### src/rtl/hex_scan_driver.sv
// hex_scan_driver: time-multiplexed hex scanner feeding a seven-segment decoder.
// Define HEX_SCAN_LZB_EN to enable leading-zero blanking.
module hex_scan_driver #(
    parameter int NUM_DIGITS  = 8,
    parameter int REFRESH_DIV = 50000
) (
    input  logic                    clk,
    input  logic                    rst_n,
    input  logic                    load_en,
    input  logic [4*NUM_DIGITS-1:0] load_data,
    input  logic [NUM_DIGITS-1:0]   dp_sel,
    input  logic                    blank_all,
    output logic [3:0]              dec_value,
    output logic [NUM_DIGITS-1:0]   digit_en_n,
    output logic                    dp_n,
    output logic                    scan_tick
);
    localparam int IDX_W = (NUM_DIGITS > 1) ? $clog2(NUM_DIGITS) : 1;
    localparam int CNT_W = (REFRESH_DIV > 1) ? $clog2(REFRESH_DIV) : 1;
    localparam logic [IDX_W-1:0] IDX_LAST = IDX_W'(NUM_DIGITS - 1);
    localparam logic [CNT_W-1:0] CNT_LAST = CNT_W'(REFRESH_DIV - 1);

    logic [CNT_W-1:0]        cnt_r;
    logic [IDX_W-1:0]        idx_r;
    logic [4*NUM_DIGITS-1:0] shadow_data_r;
    logic [NUM_DIGITS-1:0]   shadow_dp_r;
    logic [3:0]              dec_value_r;
    logic [NUM_DIGITS-1:0]   digit_en_n_r;
    logic                    dp_n_r;
    logic                    terminal_s;
    logic                    blank_s;
    logic [3:0]              nibble_s;
    logic [NUM_DIGITS-1:0]   onehot_s;
    logic                    dp_bit_s;

    assign terminal_s = (cnt_r == CNT_LAST);

`ifdef HEX_SCAN_LZB_EN
    // Highest nonzero nibble position; a zero word reports digit 0.
    function automatic logic [IDX_W-1:0] find_msd(input logic [4*NUM_DIGITS-1:0] word);
        logic [IDX_W-1:0] msd;
        msd = {IDX_W{1'b0}};
        for (int i = 0; i < NUM_DIGITS; i++) begin
            if (word[4*i +: 4] != 4'h0) begin
                msd = IDX_W'(i);
            end else begin
                msd = msd;
            end
        end
        return msd;
    endfunction

    assign blank_s = blank_all | (idx_r > find_msd(shadow_data_r));
`else
    assign blank_s = blank_all;
`endif

    // Refresh counter and digit index; blanking never pauses the scan.
    always_ff @(posedge clk or negedge rst_n) begin
        if (!rst_n) begin
            cnt_r <= {CNT_W{1'b0}};
            idx_r <= {IDX_W{1'b0}};
        end else if (terminal_s) begin
            cnt_r <= {CNT_W{1'b0}};
            idx_r <= (idx_r == IDX_LAST) ? {IDX_W{1'b0}} : idx_r + IDX_W'(1);
        end else begin
            cnt_r <= cnt_r + CNT_W'(1);
            idx_r <= idx_r;
        end
    end

    // Shadow capture of the display word and decimal points.
    always_ff @(posedge clk or negedge rst_n) begin
        if (!rst_n) begin
            shadow_data_r <= {(4*NUM_DIGITS){1'b0}};
            shadow_dp_r   <= {NUM_DIGITS{1'b0}};
        end else if (load_en) begin
            shadow_data_r <= load_data;
            shadow_dp_r   <= dp_sel;
        end else begin
            shadow_data_r <= shadow_data_r;
            shadow_dp_r   <= shadow_dp_r;
        end
    end

    // Select the current digit's nibble, one-hot enable and decimal point.
    always_comb begin
        nibble_s = 4'h0;
        onehot_s = {NUM_DIGITS{1'b0}};
        dp_bit_s = 1'b0;
        for (int i = 0; i < NUM_DIGITS; i++) begin
            if (idx_r == IDX_W'(i)) begin
                nibble_s    = shadow_data_r[4*i +: 4];
                onehot_s[i] = 1'b1;
                dp_bit_s    = shadow_dp_r[i];
            end else begin
                onehot_s[i] = 1'b0;
            end
        end
    end

    // Registered output stage; the nibble still flows while the digit is dark.
    always_ff @(posedge clk or negedge rst_n) begin
        if (!rst_n) begin
            dec_value_r  <= 4'h0;
            digit_en_n_r <= {NUM_DIGITS{1'b1}};
            dp_n_r       <= 1'b1;
        end else begin
            dec_value_r  <= nibble_s;
            digit_en_n_r <= blank_s ? {NUM_DIGITS{1'b1}} : ~onehot_s;
            dp_n_r       <= blank_s ? 1'b1 : ~dp_bit_s;
        end
    end

    assign dec_value  = dec_value_r;
    assign digit_en_n = digit_en_n_r;
    assign dp_n       = dp_n_r;
    assign scan_tick  = terminal_s;

endmodule

### config.mk
export PLATFORM = asap7
export DESIGN_NAME = hex_scan_driver
export DESIGN_NICKNAME = d
export VERILOG_FILES = /design/src/rtl/hex_scan_driver.sv
export SDC_FILE = /design/constraint.sdc
export NUM_CORES = 1
export LEC_CHECK = 0
export BUFFER_PORTS_ARGS = -buffer_cell BUFx2_ASAP7_75t_R
export CORE_MARGIN = 2
export CORE_UTILIZATION = 52
export CORNER = TC
export DETAILED_ROUTE_END_ITERATION = 10
export PLACE_DENSITY = 0.85
export SKIP_LAST_GASP = 1
export SLEW_MARGIN = 20
export SYNTH_ARGS = -nofsm -noshare
export SYNTH_HDL_FRONTEND = slang
export SYNTH_SLANG_ARGS = --single-unit
### constraint.sdc
# times in ps, capacitances in fF
create_clock -name clk -period 380 [get_ports clk]
set_input_delay 38 -clock clk [delete_from_list [all_inputs] [get_ports clk]]
set_output_delay 38 -clock clk [all_outputs]
set_load 1 [all_outputs]
======== Word-level counts from Yosys, hierarchy flattened ========
Cells that the tools add are included.
cells by class
  $add $sub $neg .......................... 2
  $mul .................................... 0
  divide/modulo/power cells ............... 0
  magnitude comparators ................... 0
  equal/unequal tests ..................... 8
  shift operators ......................... 0
  muxes and demuxes ....................... 28
  bitwise operators ....................... 2
  reductions and logical operators ........ 1
operators with widths
  kind                                                  count
  two-way mux 4 bit                                     8
  two-way mux 1 bit                                     17
  adder 16 x 1 -> 16 bit (second input constant)        1
  equality test 16 bit (second input constant)          1
  two-way mux 16 bit                                    1
  equality test 3 bit (second input constant)           4
  two-way mux 8 bit                                     1
  NOT 8 bit                                             1
  equality test 3 x 2 -> 1 bit (second input constant)  2
  adder 3 x 1 -> 3 bit (second input constant)          1
  equality test 3 x 1 -> 1 bit (second input constant)  1
  logical NOT 3 bit                                     1
  two-way mux 3 bit                                     1
  NOT 1 bit                                             1
storage, ports and cells
  register bits ........................... 72
  bits in latches ......................... 0
  RAM bits ................................ 0
  memory bits (read-only) ................. 0
  input port bits ......................... 44
  output and inout port bits .............. 14
  word-level logic and storage cells ...... 48
  memories ................................ 0

======== Logic depth before layout (Yosys ltp) ========
Gate-level depths: netlist (run 1).
  depth after elaboration ................. 11
  gate-level depth with buffers ........... 6
  mapped depth without buffers ............ 4

======== Least setup slack after synthesis (run 1) ========
Ideal clock, no wire load.
  path kind ............................... register to register
  start point ............................. register cnt_r[0]
  end point ............................... register idx_r[2]
  library setup time ...................... 26.3 ps
  arrival ................................. 276.3 ps
  data required time ...................... 353.7 ps
  setup slack ............................. 77.4 ps
  cell stages (with the launch flop) ...... 7
  period minus slack after synthesis ...... 302.6 ps
  path through ............................ DFFASRHQNx1 > OR4x1 > BUFx6f > OR5x1 > BUFx6f > OR5x1 > XNOR2x1
between the ends
  word-level cells in the longest chain between the ends .. 1
ends and longest elaborated chain
  element                 RTL line  text
  from (decl)             23        logic [CNT_W-1:0] cnt_r;
  from (signal assigned)  61        cnt_r <= {CNT_W{1'b0}};
  from (signal assigned)  64        cnt_r <= {CNT_W{1'b0}};
  from (signal assigned)  67        cnt_r <= cnt_r + CNT_W'(1);
  equality test 16 bit    36        assign terminal_s = (cnt_r == CNT_LAST);
  to (signal assigned)    62        idx_r <= {IDX_W{1'b0}};
  to (signal assigned)    65        idx_r <= (idx_r == IDX_LAST) ? {IDX_W{1'b0}} : idx_r + IDX_W'(1);
  to (signal assigned)    68        idx_r <= idx_r;
  to (decl)               24        logic [IDX_W-1:0] idx_r;
Every way passes these cells.
A chain may end at the register's enable or synchronous reset.

======== Worst setup path in the final report (run 1) ========
  start point ............................. register cnt_r[0]
  end point ............................... output port scan_tick
between the ends
  word-level cells in the longest chain between the ends .. 1
ends and longest elaborated chain
  element               RTL line  text
  equality test 16 bit  36
  to (decl)             16        output logic scan_tick
Every way passes these cells.

==> flow_summary.ini, run 1 <==
[layout]
fin_area_sq_um = 63.1
area_delta_synth_final_pct = 24.4
fin_nets = 537
num_antenna_cells = 0
drive_above_1_share_pct = 32.3

[global_route]
gr-usage-m2_pct = 13.4
grt_pass1_vias = 3229
grt_pass1_wl_mm = 1.54
grt.overflow.total = 0
grt_max_degree = 49
track_usage_pct = 5.93
top_usage_layer = M2
grt_use_m4_pct = 1.79
m3_usage_pct = 11.4

[timing]
fmax_mhz = 2760
hold_viol = 0
clock_skew_ps = 6.14
finalSetupViolCount = 0
fin_tns_setup_ps = 0
rsz0062_at_grt = false
maxSlewHeadroom_pct = 55.3
layout_min_cycle_time_ps = 363
worstMarginPinSlew_ps = 143
drv_slew = 0
post-route-period-util_pct = 95.5

[power]
p_comb_share_pct = 14.8
switching_share_pct = 28.4
internal_power_w = 0.000277
p_per_area_nw_per_um2 = 6140
clkPwrFrac_pct = 36.8
leakagePower_nw = 42.3
p_seq_share_pct = 48.4
switchingPower_w = 0.000110
ir_drop_mv = 2.14

[critical_path]
path_max_fanout = 6
start_kind = flip-flop
critical_path_class = flip-flop to output port
arrival_ps = 325
critPathCaptureType = output port
required_ps = 342

[detailed_routing]
viasPerCell = 6.12
num_vias = 3487
drt-initial-drc-count = 145
drc_errors = 0
dr.pass1.iters = 4
wl_um = 932
post_drt_wl_per_cell_um = 1.64
ant_nets = 0

[placement]
placed_area_sq_um = 59.0
place.gp.congestion = 0.581
portBuffers = 57
dpl.hpwl_um = 683

[cts]
cts_tree = built
cts_buffer_depth = 2
root_buffer = BUFx2
htree_levels = 3
numCtsBuffers = 9
cts.sinks = 72
clk_latency_ps = 63
cts.clk_slew.worst_paths_ps = 33

[die]
chipHeight_um = 13.9
core_area_sq_um = 95.5
initial_utilization_pct = 53.1
rows = 36
dieArea_sq_um = 193
die_x_um = 13.9
boundaryPins = 58

[synth]
synth_top_area_cell = DFFASRHQNx1
synthCells = 335
synth.top_cells.by_count = DFFASRHQNx1 (72), AO21x1 (53), INVx1 (40), NOR2x1 (40), AND2x2 (23)
synthFlopType = DFFASRHQNx1
ys_seq_area_share_pct = 53.8
yosysWarningCount = 1
synth.distinct_cells = 33
synth_compound_area_share_pct = 15.1
synth_area_sq_um = 50.8
synth_comb_area_leader = simple AND/OR/NAND/NOR gates
synth_simple_gate_area_share_pct = 20.7
yosysMostFrequentCell = DFFASRHQNx1
synthAdderAreaFrac_pct = 0
synth_top_area_share_pct = 53.8
synth_area_per_cell_sq_um = 0.152
postSynth.asyncResetShare_pct = 100
synth-xor-area-share_pct = 3.56
yosys-top-cells-area = DFFASRHQNx1 (54%), AO21x1 (9.1%), NOR2x1 (6.9%), AND2x2 (4.0%), INVx1 (3.4%)
ys_seq_elements = 72

[flow_run]
maxCapViolations = 0

[status]
status = finished, final reports clean

[worst_hold_path]
hold_class = input pin to asynchronous set/reset pin
[state kept, by name (all words and copies together), names as in the netlist]
signal / flops
shadow_data_r: 32
cnt_r: 16
digit_en_n: 8
shadow_dp_r: 8
dec_value: 4
idx_r: 3
dp_n: 1
[power by group through the flow]
stage / Combinational, W / Clock (W) / Sequential (W)
after floorplan: 0.0000363 / 0 / 0.000192
after global placement: 0.0000512 / 0 / 0.000193
after detailed placement: 0.0000517 / 0 / 0.000193
after CTS: 0.0000569 / 0.000143 / 0.000188
after global routing: 0.0000612 / 0.000149 / 0.000188
final: 0.0000574 / 0.000143 / 0.000188
[cell usage in the layout, fill, tap and decap left out, types with 3 or more instances in the layout]
| cell | Yosys | routed |
|---|---|---|
| OR4x1 | 14 | 14 |
| INVx1 | 40 | 40 |
| DFFASRHQNx1 | 72 | 72 |
| OR5x1 | 3 | 3 |
| OA211x2 | 5 | 5 |
| AND2x2 | 23 | 23 |
| BUFx3 | 1 | 10 |
| OA31x2 | 3 | 3 |
| XNOR2x1 | 3 | 3 |
| TIEHIx1 | 1 | 72 |
| XNOR2x2 | 6 | 6 |
| NAND2x1 | 9 | 9 |
| NOR2x1 | 40 | 40 |
| OR3x1 | 16 | 16 |
| AO21x1 | 53 | 53 |
| BUFx2 | 18 | 98 |
| OAI21x1 | 3 | 3 |
| OA21x2 | 5 | 5 |
[cell families after synthesis]
family / count (synthesis)
buffers and inverters: 61
AOI/OAI and AO/OA: 76
other: 1
xor gates and xnor gates: 11
DFF: 72
and+or+nand+nor: 114
[through the flow]
stage / util [%] / worst slack [ps] / hold WS [ps] / power (W) / std cells
6_report: 66.1 / 17.3 / 3.53 / 0.000388 / 570
3_5_place_dp: 61.7 / 82.9 / 60.4 / 0.000245 / 520
5_1_grt: 66.1 / 4.22 / 0.0223 / 0.000399 / 570
4_1_cts: 65.6 / 7.40 / 2.40 / 0.000387 / 565
2_1_floorplan: - / 77.4 / 11.3 / 0.000228 / 406
3_3_place_gp: 61.7 / 84.8 / 58.8 / 0.000244 / 520
[layout make-up]
| class | count | area, sq um |
|---|---|---|
| repair buffers | 97 | 7.22 |
| fillers | 453 | 32.4 |
| tie cells | 72 | 3.15 |
| flip-flops and latches | 72 | 27.3 |
| inverters | 40 | 1.75 |
| well taps | 72 | 2.10 |
| clock buffers | 15 | 1.56 |
| multi-input cells | 201 | 20.0 |
| clock inverters | 1 | 0.0729 |
[timing repair]
action,CTS,global route
setup buffers,0,4
endpoints found under the setup margin,0,1
hold buffers,29,1
hold endpoints to repair,43,1
resized for setup,0,0
[worst paths after layout]
path,startpoint,end,slack [ps],cells after the start
hold reg to reg,shadow_data_r[28]$_DFFE_PN0P_,shadow_data_r[28]$_DFFE_PN0P_,69,2
min in group clk,load_data[30],shadow_data_r[30]$_DFFE_PN0P_,4,3
max in group asynchronous,rst_n,cnt_r[0]$_DFF_PN0_,244,3
setup reg to reg,cnt_r[0]$_DFF_PN0_,idx_r[2]$_DFFE_PN0P_,90,4
setup / recovery,cnt_r[0]$_DFF_PN0_,scan_tick,17,4
hold / removal,rst_n,dec_value[0]$_DFF_PN0_,4,2
[layer usage]
metal  share of wire, %  routed length (um)  vias to the layer above
M1                    -                   -                     1343
M2                   35                 328                     1847
M3                   47                 438                      256
M4                   12                 109                       41
M5                  5.9                  55                        0
M6                    0                   0                        0
M7                    0                   0                        -
[worst max-delay path, cell delays in order (launching register included)]
cell and delay [ps]:
DFFASRHQNx1 76, OR4x1 46, OR5x1 73, NOR3x1 37, BUFx2 29
Note: power is estimated with default switching activity, not from simulation.
==> run 2: changes to the inputs <==
--- a/config.mk
+++ b/config.mk
@@ -7,10 +7,10 @@
 export LEC_CHECK = 0
 export BUFFER_PORTS_ARGS = -buffer_cell BUFx2_ASAP7_75t_R
 export CORE_MARGIN = 2
-export CORE_UTILIZATION = 52
+export CORE_UTILIZATION = 41
 export CORNER = TC
 export DETAILED_ROUTE_END_ITERATION = 10
-export PLACE_DENSITY = 0.85
+export PLACE_DENSITY = 0.72
 export SKIP_LAST_GASP = 1
 export SLEW_MARGIN = 20
 export SYNTH_ARGS = -nofsm -noshare
==> run 2 against run 1 <==
  * Clock power grew 13%
  * Sequential share of layout area shrank 0.11 points
  * Die area grew 19%
  * Critical path type unchanged
  * Sequential cell count is the same
  * Maximum frequency shrank 0.73%
  * Worst setup slack lost 2.7 ps
  * Critical path depth is the same
  * Hold slack gained 1.9 ps
  * Highest routed layer unchanged
  * Wire length grew 5.0%
  * Clock-buffer cell count is the same
==> flow_summary.ini, run 2 (synthesized netlist as in run 1, its figures left out) <==
[layout]
num_antenna_cells = 0
layout_common_cells = BUFx2 (88), DFFASRHQNx1 (72), TIEHIx1 (72)
area_delta_synth_final_pct = 24.7
fin_cells = 574
drive_above_1_share_pct = 31.8
reg_top3 = shadow_data_r: 32 flops, cnt_r: 16 flops
final_util_pct = 52.9
fin_nets = 533
top_register = shadow_data_r
mostFrequentLayoutCell = BUFx2
largest_reg_flops = 32
fin_area_sq_um = 63.3

[critical_path]
critical_path_class = flip-flop to output port
crit_chain = OR4x1, OR5x1, NOR3x1, BUFx2
crit_buf_inv = 1
critPathCaptureType = output port
slowest_stage = DFFASRHQNx1
path_delay_family = simple AND/OR/NAND/NOR gates
start_kind = flip-flop
required_ps = 342
path_max_fanout = 6
critPathMaxStageDelay_ps = 75
arrival_ps = 327

[timing]
clock_skew_ps = 3.70
post-route-period-util_pct = 96.2
fin_tns_setup_ps = 0
rsz0062_at_grt = false
finalSetupViolCount = 0
hold_viol = 0
layout_min_cycle_time_ps = 365
fmax_mhz = 2740
drv_slew = 0
maxSlewHeadroom_pct = 52.0
worstMarginPinSlew_ps = 154

[detailed_routing]
dr.pass1.iters = 4
route.m3.wl_um = 433
wl_m4_um = 85
wl_um = 979
post_drt_wl_per_cell_um = 1.71
viasPerCell = 6.04
num_vias = 3466
drc_errors = 0
wl_m2_um = 396
ant_nets = 0
drt-initial-drc-count = 144

[placement]
dpl.hpwl_um = 708
place_inst = 528
portBuffers = 57
place.gp.congestion = 0.548
placed_area_sq_um = 59.2

[cts]
root_buffer = BUFx4
cts_buffer_depth = 2
cts.clk_slew.worst_paths_ps = 22
numCtsBuffers = 9
cts_tree = built
clk_latency_ps = 62
htree_levels = 3
cts-resized-gates = 0
cts.sinks = 72

[global_route]
grt.overflow.total = 0
grt_pass1_wl_mm = 1.58
grt_pass1_vias = 3222
track_usage_pct = 5.31
grt_max_degree = 48

[die]
dieArea_sq_um = 229
boundaryPins = 58
rows = 40
core_area_sq_um = 120
initial_utilization_pct = 42.5
die_x_um = 15.1
chipHeight_um = 15.1

[worst_hold_path]
hold_class = input pin to flip-flop

[status]
status = finished, final reports clean

[power]
ir_drop_mv = 2.58
p_per_area_nw_per_um2 = 6440
leakagePower_nw = 42.1

[flow_run]
maxCapViolations = 0
==> run 2: changes by cell type in the layout (fill, tap and decap cells not counted), sizes merged <==
cell / previous run / this run
BUF: 112 / 108
==> run 2: metrics by stage <==
stage | total power (W) | hold slack (ps) | setup WS (ps)
global route | 0.000421 | 2.16 | 1.65
CTS | 0.000409 | 2.52 | 8.23
detailed placement | 0.000245 | 60.3 | 80.5
global placement | 0.000244 | 58.7 | 81.6
floorplan | 0.000228 | 11.3 | 77.4
finish | 0.000407 | 5.47 | 14.6
==> run 2: layout make-up <==
cell class	count	area [sq um]
multi-input combinational	201	20.0
fill	628	56.3
tie	72	3.15
clock buffer	15	1.82
sequential	72	27.3
timing repair buffer	93	6.88
inverter	40	1.75
tap	80	2.33
clock inverter	1	0.0729
==> run 2: worst paths after layout <==
check,startpoint,endpoint,slack (ps),cells past startpoint
worst max-delay path,cnt_r[1]$_DFF_PN0_,scan_tick,15,4
worst min-delay path,blank_all,dp_n$_DFF_PN1_,5,3
worst max register to register,cnt_r[1]$_DFF_PN0_,idx_r[2]$_DFFE_PN0P_,89,4
worst min register to register,cnt_r[0]$_DFF_PN0_,cnt_r[0]$_DFF_PN0_,55,0
max in group asynchronous,rst_n,idx_r[0]$_DFFE_PN0P_,240,3
min in group asynchronous,rst_n,cnt_r[15]$_DFF_PN0_,9,2
==> run 2: layer usage <==
| metal | vias up | track usage [%] | share of wire [%] |
|---|---|---|---|
| M1 | 1337 | - | - |
| M2 | 1876 | 12.5 | 40 |
| M3 | 215 | 9.15 | 44 |
| M4 | 38 | 1.61 | 8.7 |
| M5 | 0 | 3.09 | 6.4 |
| M6 | 0 | 0 | 0 |
| M7 | - | 0 | 0 |
==> run 2: where the power goes <==
group,switching [W],total [W],internal (W)
clock,0.0000741,0.000162,0.0000880
sequential,0.00000809,0.000188,0.000180
combinational,0.0000285,0.0000572,0.0000287
==> run 2: worst min-delay path, cell delays in order <==
cell     delay (ps)
BUFx2            24
NOR2x1           14
OAI21x1           8
==> run 2: repair_timing <==
action,4_1_cts,5_1_grt
setup buffers,0,1
hold endpoints to repair,44,0
endpoints found under the setup margin,0,1
hold buffers,29,0
==> run 3: changes to the inputs <==
--- a/config.mk
+++ b/config.mk
@@ -10,6 +10,7 @@
 export CORE_UTILIZATION = 41
 export CORNER = TC
 export DETAILED_ROUTE_END_ITERATION = 10
+export HOLD_SLACK_MARGIN = 8.0
 export PLACE_DENSITY = 0.72
 export SKIP_LAST_GASP = 1
 export SLEW_MARGIN = 20
==> run 3 against run 2 <==
  * Power increased by 1.3%
  * Non-clock buffer count up 31
  * Cell count grew 5.4%
  * Critical path depth is the same
  * Die area is the same
  * Sequential cell count stayed put
  * Sequential share of layout area shrank 1.5 points
  * Clock skew is essentially flat
  * Maximum frequency fell by 0.27%
  * Utilization is 1.9 points higher
  * Hold slack improved by 3.3 ps
  * Wire length grew 1.8%
  * Largest cell class unchanged
==> flow_summary.ini, run 3 (synthesized netlist as in run 1, its figures left out) <==
[critical_path]
critPathMaxStageDelay_ps = 75
start_kind = flip-flop
slowest_stage = DFFASRHQNx1
arrival_ps = 328
path_max_fanout = 6
crit_chain = OR4x1, OR5x1, NOR3x1, BUFx2
required_ps = 342
critical_path_class = flip-flop to output port
crit_buf_inv = 1
r2r_end = idx_r[2]$_DFFE_PN0P_
ff2ff_setup_slack_ps = 88
reg2reg_from = cnt_r[1]$_DFF_PN0_
path_delay_family = simple AND/OR/NAND/NOR gates
critPathCaptureType = output port
reg2reg_depth = 4

[layout]
area_delta_synth_final_pct = 29.1
largest_reg_flops = 32
final_util_pct = 54.8
multiInputGateArea_sq_um = 20.0
layout_common_cells = BUFx2 (119), DFFASRHQNx1 (72), TIEHIx1 (72)
drive_above_1_share_pct = 35.8
mostFrequentLayoutCell = BUFx2
num_antenna_cells = 0
top_register = shadow_data_r
n_fill_cell = 605
fin_cells = 605
reg_top3 = shadow_data_r: 32 flops, cnt_r: 16 flops
fin_nets = 564
area.sequential_sq_um = 27.3

[cts]
cts_buffer_depth = 2
numCtsBuffers = 9
cts_tree = built
clk_latency_ps = 62
cts.clk_slew.worst_paths_ps = 22
root_buffer = BUFx4
cts.sinks = 72
htree_levels = 3

[detailed_routing]
ant_nets = 0
wl_um = 997
post_drt_wl_per_cell_um = 1.65
viasPerCell = 5.93
dr.pass1.iters = 4
num_vias = 3586
drc_errors = 0
drt-initial-drc-count = 167

[timing]
finalSetupViolCount = 0
layout_min_cycle_time_ps = 366
hold_viol = 0
maxSlewHeadroom_pct = 52.8
fin_ws_ps = 13.6
fmax_mhz = 2730
post-route-period-util_pct = 96.4
worstMarginPinSlew_ps = 151
fin_tns_setup_ps = 0
drv_slew = 0
rsz0062_at_grt = false
clock_skew_ps = 3.70

[power]
p_per_area_nw_per_um2 = 6290
leakagePower_nw = 44.2
ir_drop_mv = 2.65

[die]
die_x_um = 15.1
rows = 40
dieArea_sq_um = 229
chipHeight_um = 15.1
boundaryPins = 58
initial_utilization_pct = 42.5
core_area_sq_um = 120

[placement]
place_ws_ps = 80.5
portBuffers = 57
place.gp.congestion = 0.548
dpl.hpwl_um = 708
place_inst = 528

[status]
status = finished, final reports clean

[worst_hold_path]
hold_class = input pin to asynchronous set/reset pin

[global_route]
grt_pass1_wl_mm = 1.59
grt_max_degree = 48
track_usage_pct = 5.31
grt.overflow.total = 0
grt_pass1_vias = 3291

[flow_run]
maxCapViolations = 0
==> run 3: cell types whose count changed in the layout (fill, tap and decap cells not counted) <==
cell   delta
BUFx2    +31
==> run 3: layout make-up <==
| cell class | instances | area share (%) |
|---|---|---|
| Sequential cell | 72 | 41.6 |
| Multi-Input combinational cell | 201 | 30.5 |
| Timing Repair Buffer | 124 | 13.9 |
| Tie cell | 72 | 4.80 |
| Tap cell | 80 | 3.56 |
| Clock buffer | 15 | 2.78 |
| Inverter | 40 | 2.67 |
| Clock inverter | 1 | 0.111 |
==> run 3: per-layer routing <==
layer	wire [um]	vias to the layer above	share of wire, %	global-route usage, %
M7	0	-	0	0
M6	0	0	0	0
M5	65	0	6.5	3.02
M4	100	38	10	1.65
M3	450	211	45	9.19
M2	382	1938	38	12.5
M1	-	1399	-	-
==> run 3: worst max-delay path by stage <==
stage	start	endpoint	slack, ps	cells after the start
final	cnt_r[1]$_DFF_PN0_	scan_tick	14	4
after detailed placement	cnt_r[0]$_DFF_PN0_	scan_tick	81	4
after floorplan	cnt_r[0]$_DFF_PN0_	idx_r[2]$_DFFE_PN0P_	77	6
after global placement	cnt_r[0]$_DFF_PN0_	scan_tick	82	4
after global routing	cnt_r[1]$_DFF_PN0_	scan_tick	2	4
after CTS	cnt_r[0]$_DFF_PN0_	scan_tick	8	4
==> run 3: worst reg2reg max path, stage by stage, from the launching register on <==
cell and delay (ps):
DFFASRHQNx1 75, OR4x1 48, OR5x1 74, OR5x1 60, XNOR2x1 15
==> run 3: report_power, final <==
group,internal (W),switching (W)
Clock,0.0000880,0.0000738
Combinational,0.0000328,0.0000298
Sequential,0.000180,0.00000808
Total,0.000301,0.000112
==> run 3: timing repair <==
action	CTS	global route
endpoints found under the setup margin	0	1
setup buffers	0	1
gates resized for setup	0	0
endpoints found under the hold margin	52	14
hold buffers	46	14
==> run 3: metrics by stage <==
step           hold slack, ps  total power [W]  cell area, sq um
2_1_floorplan            11.3         0.000228              53.9
3_3_place_gp             58.7         0.000244              59.2
3_5_place_dp             60.3         0.000245              59.2
4_1_cts                  8.04         0.000412              64.4
5_1_grt                  8.01         0.000427              65.6
6_report                 8.74         0.000413              65.6
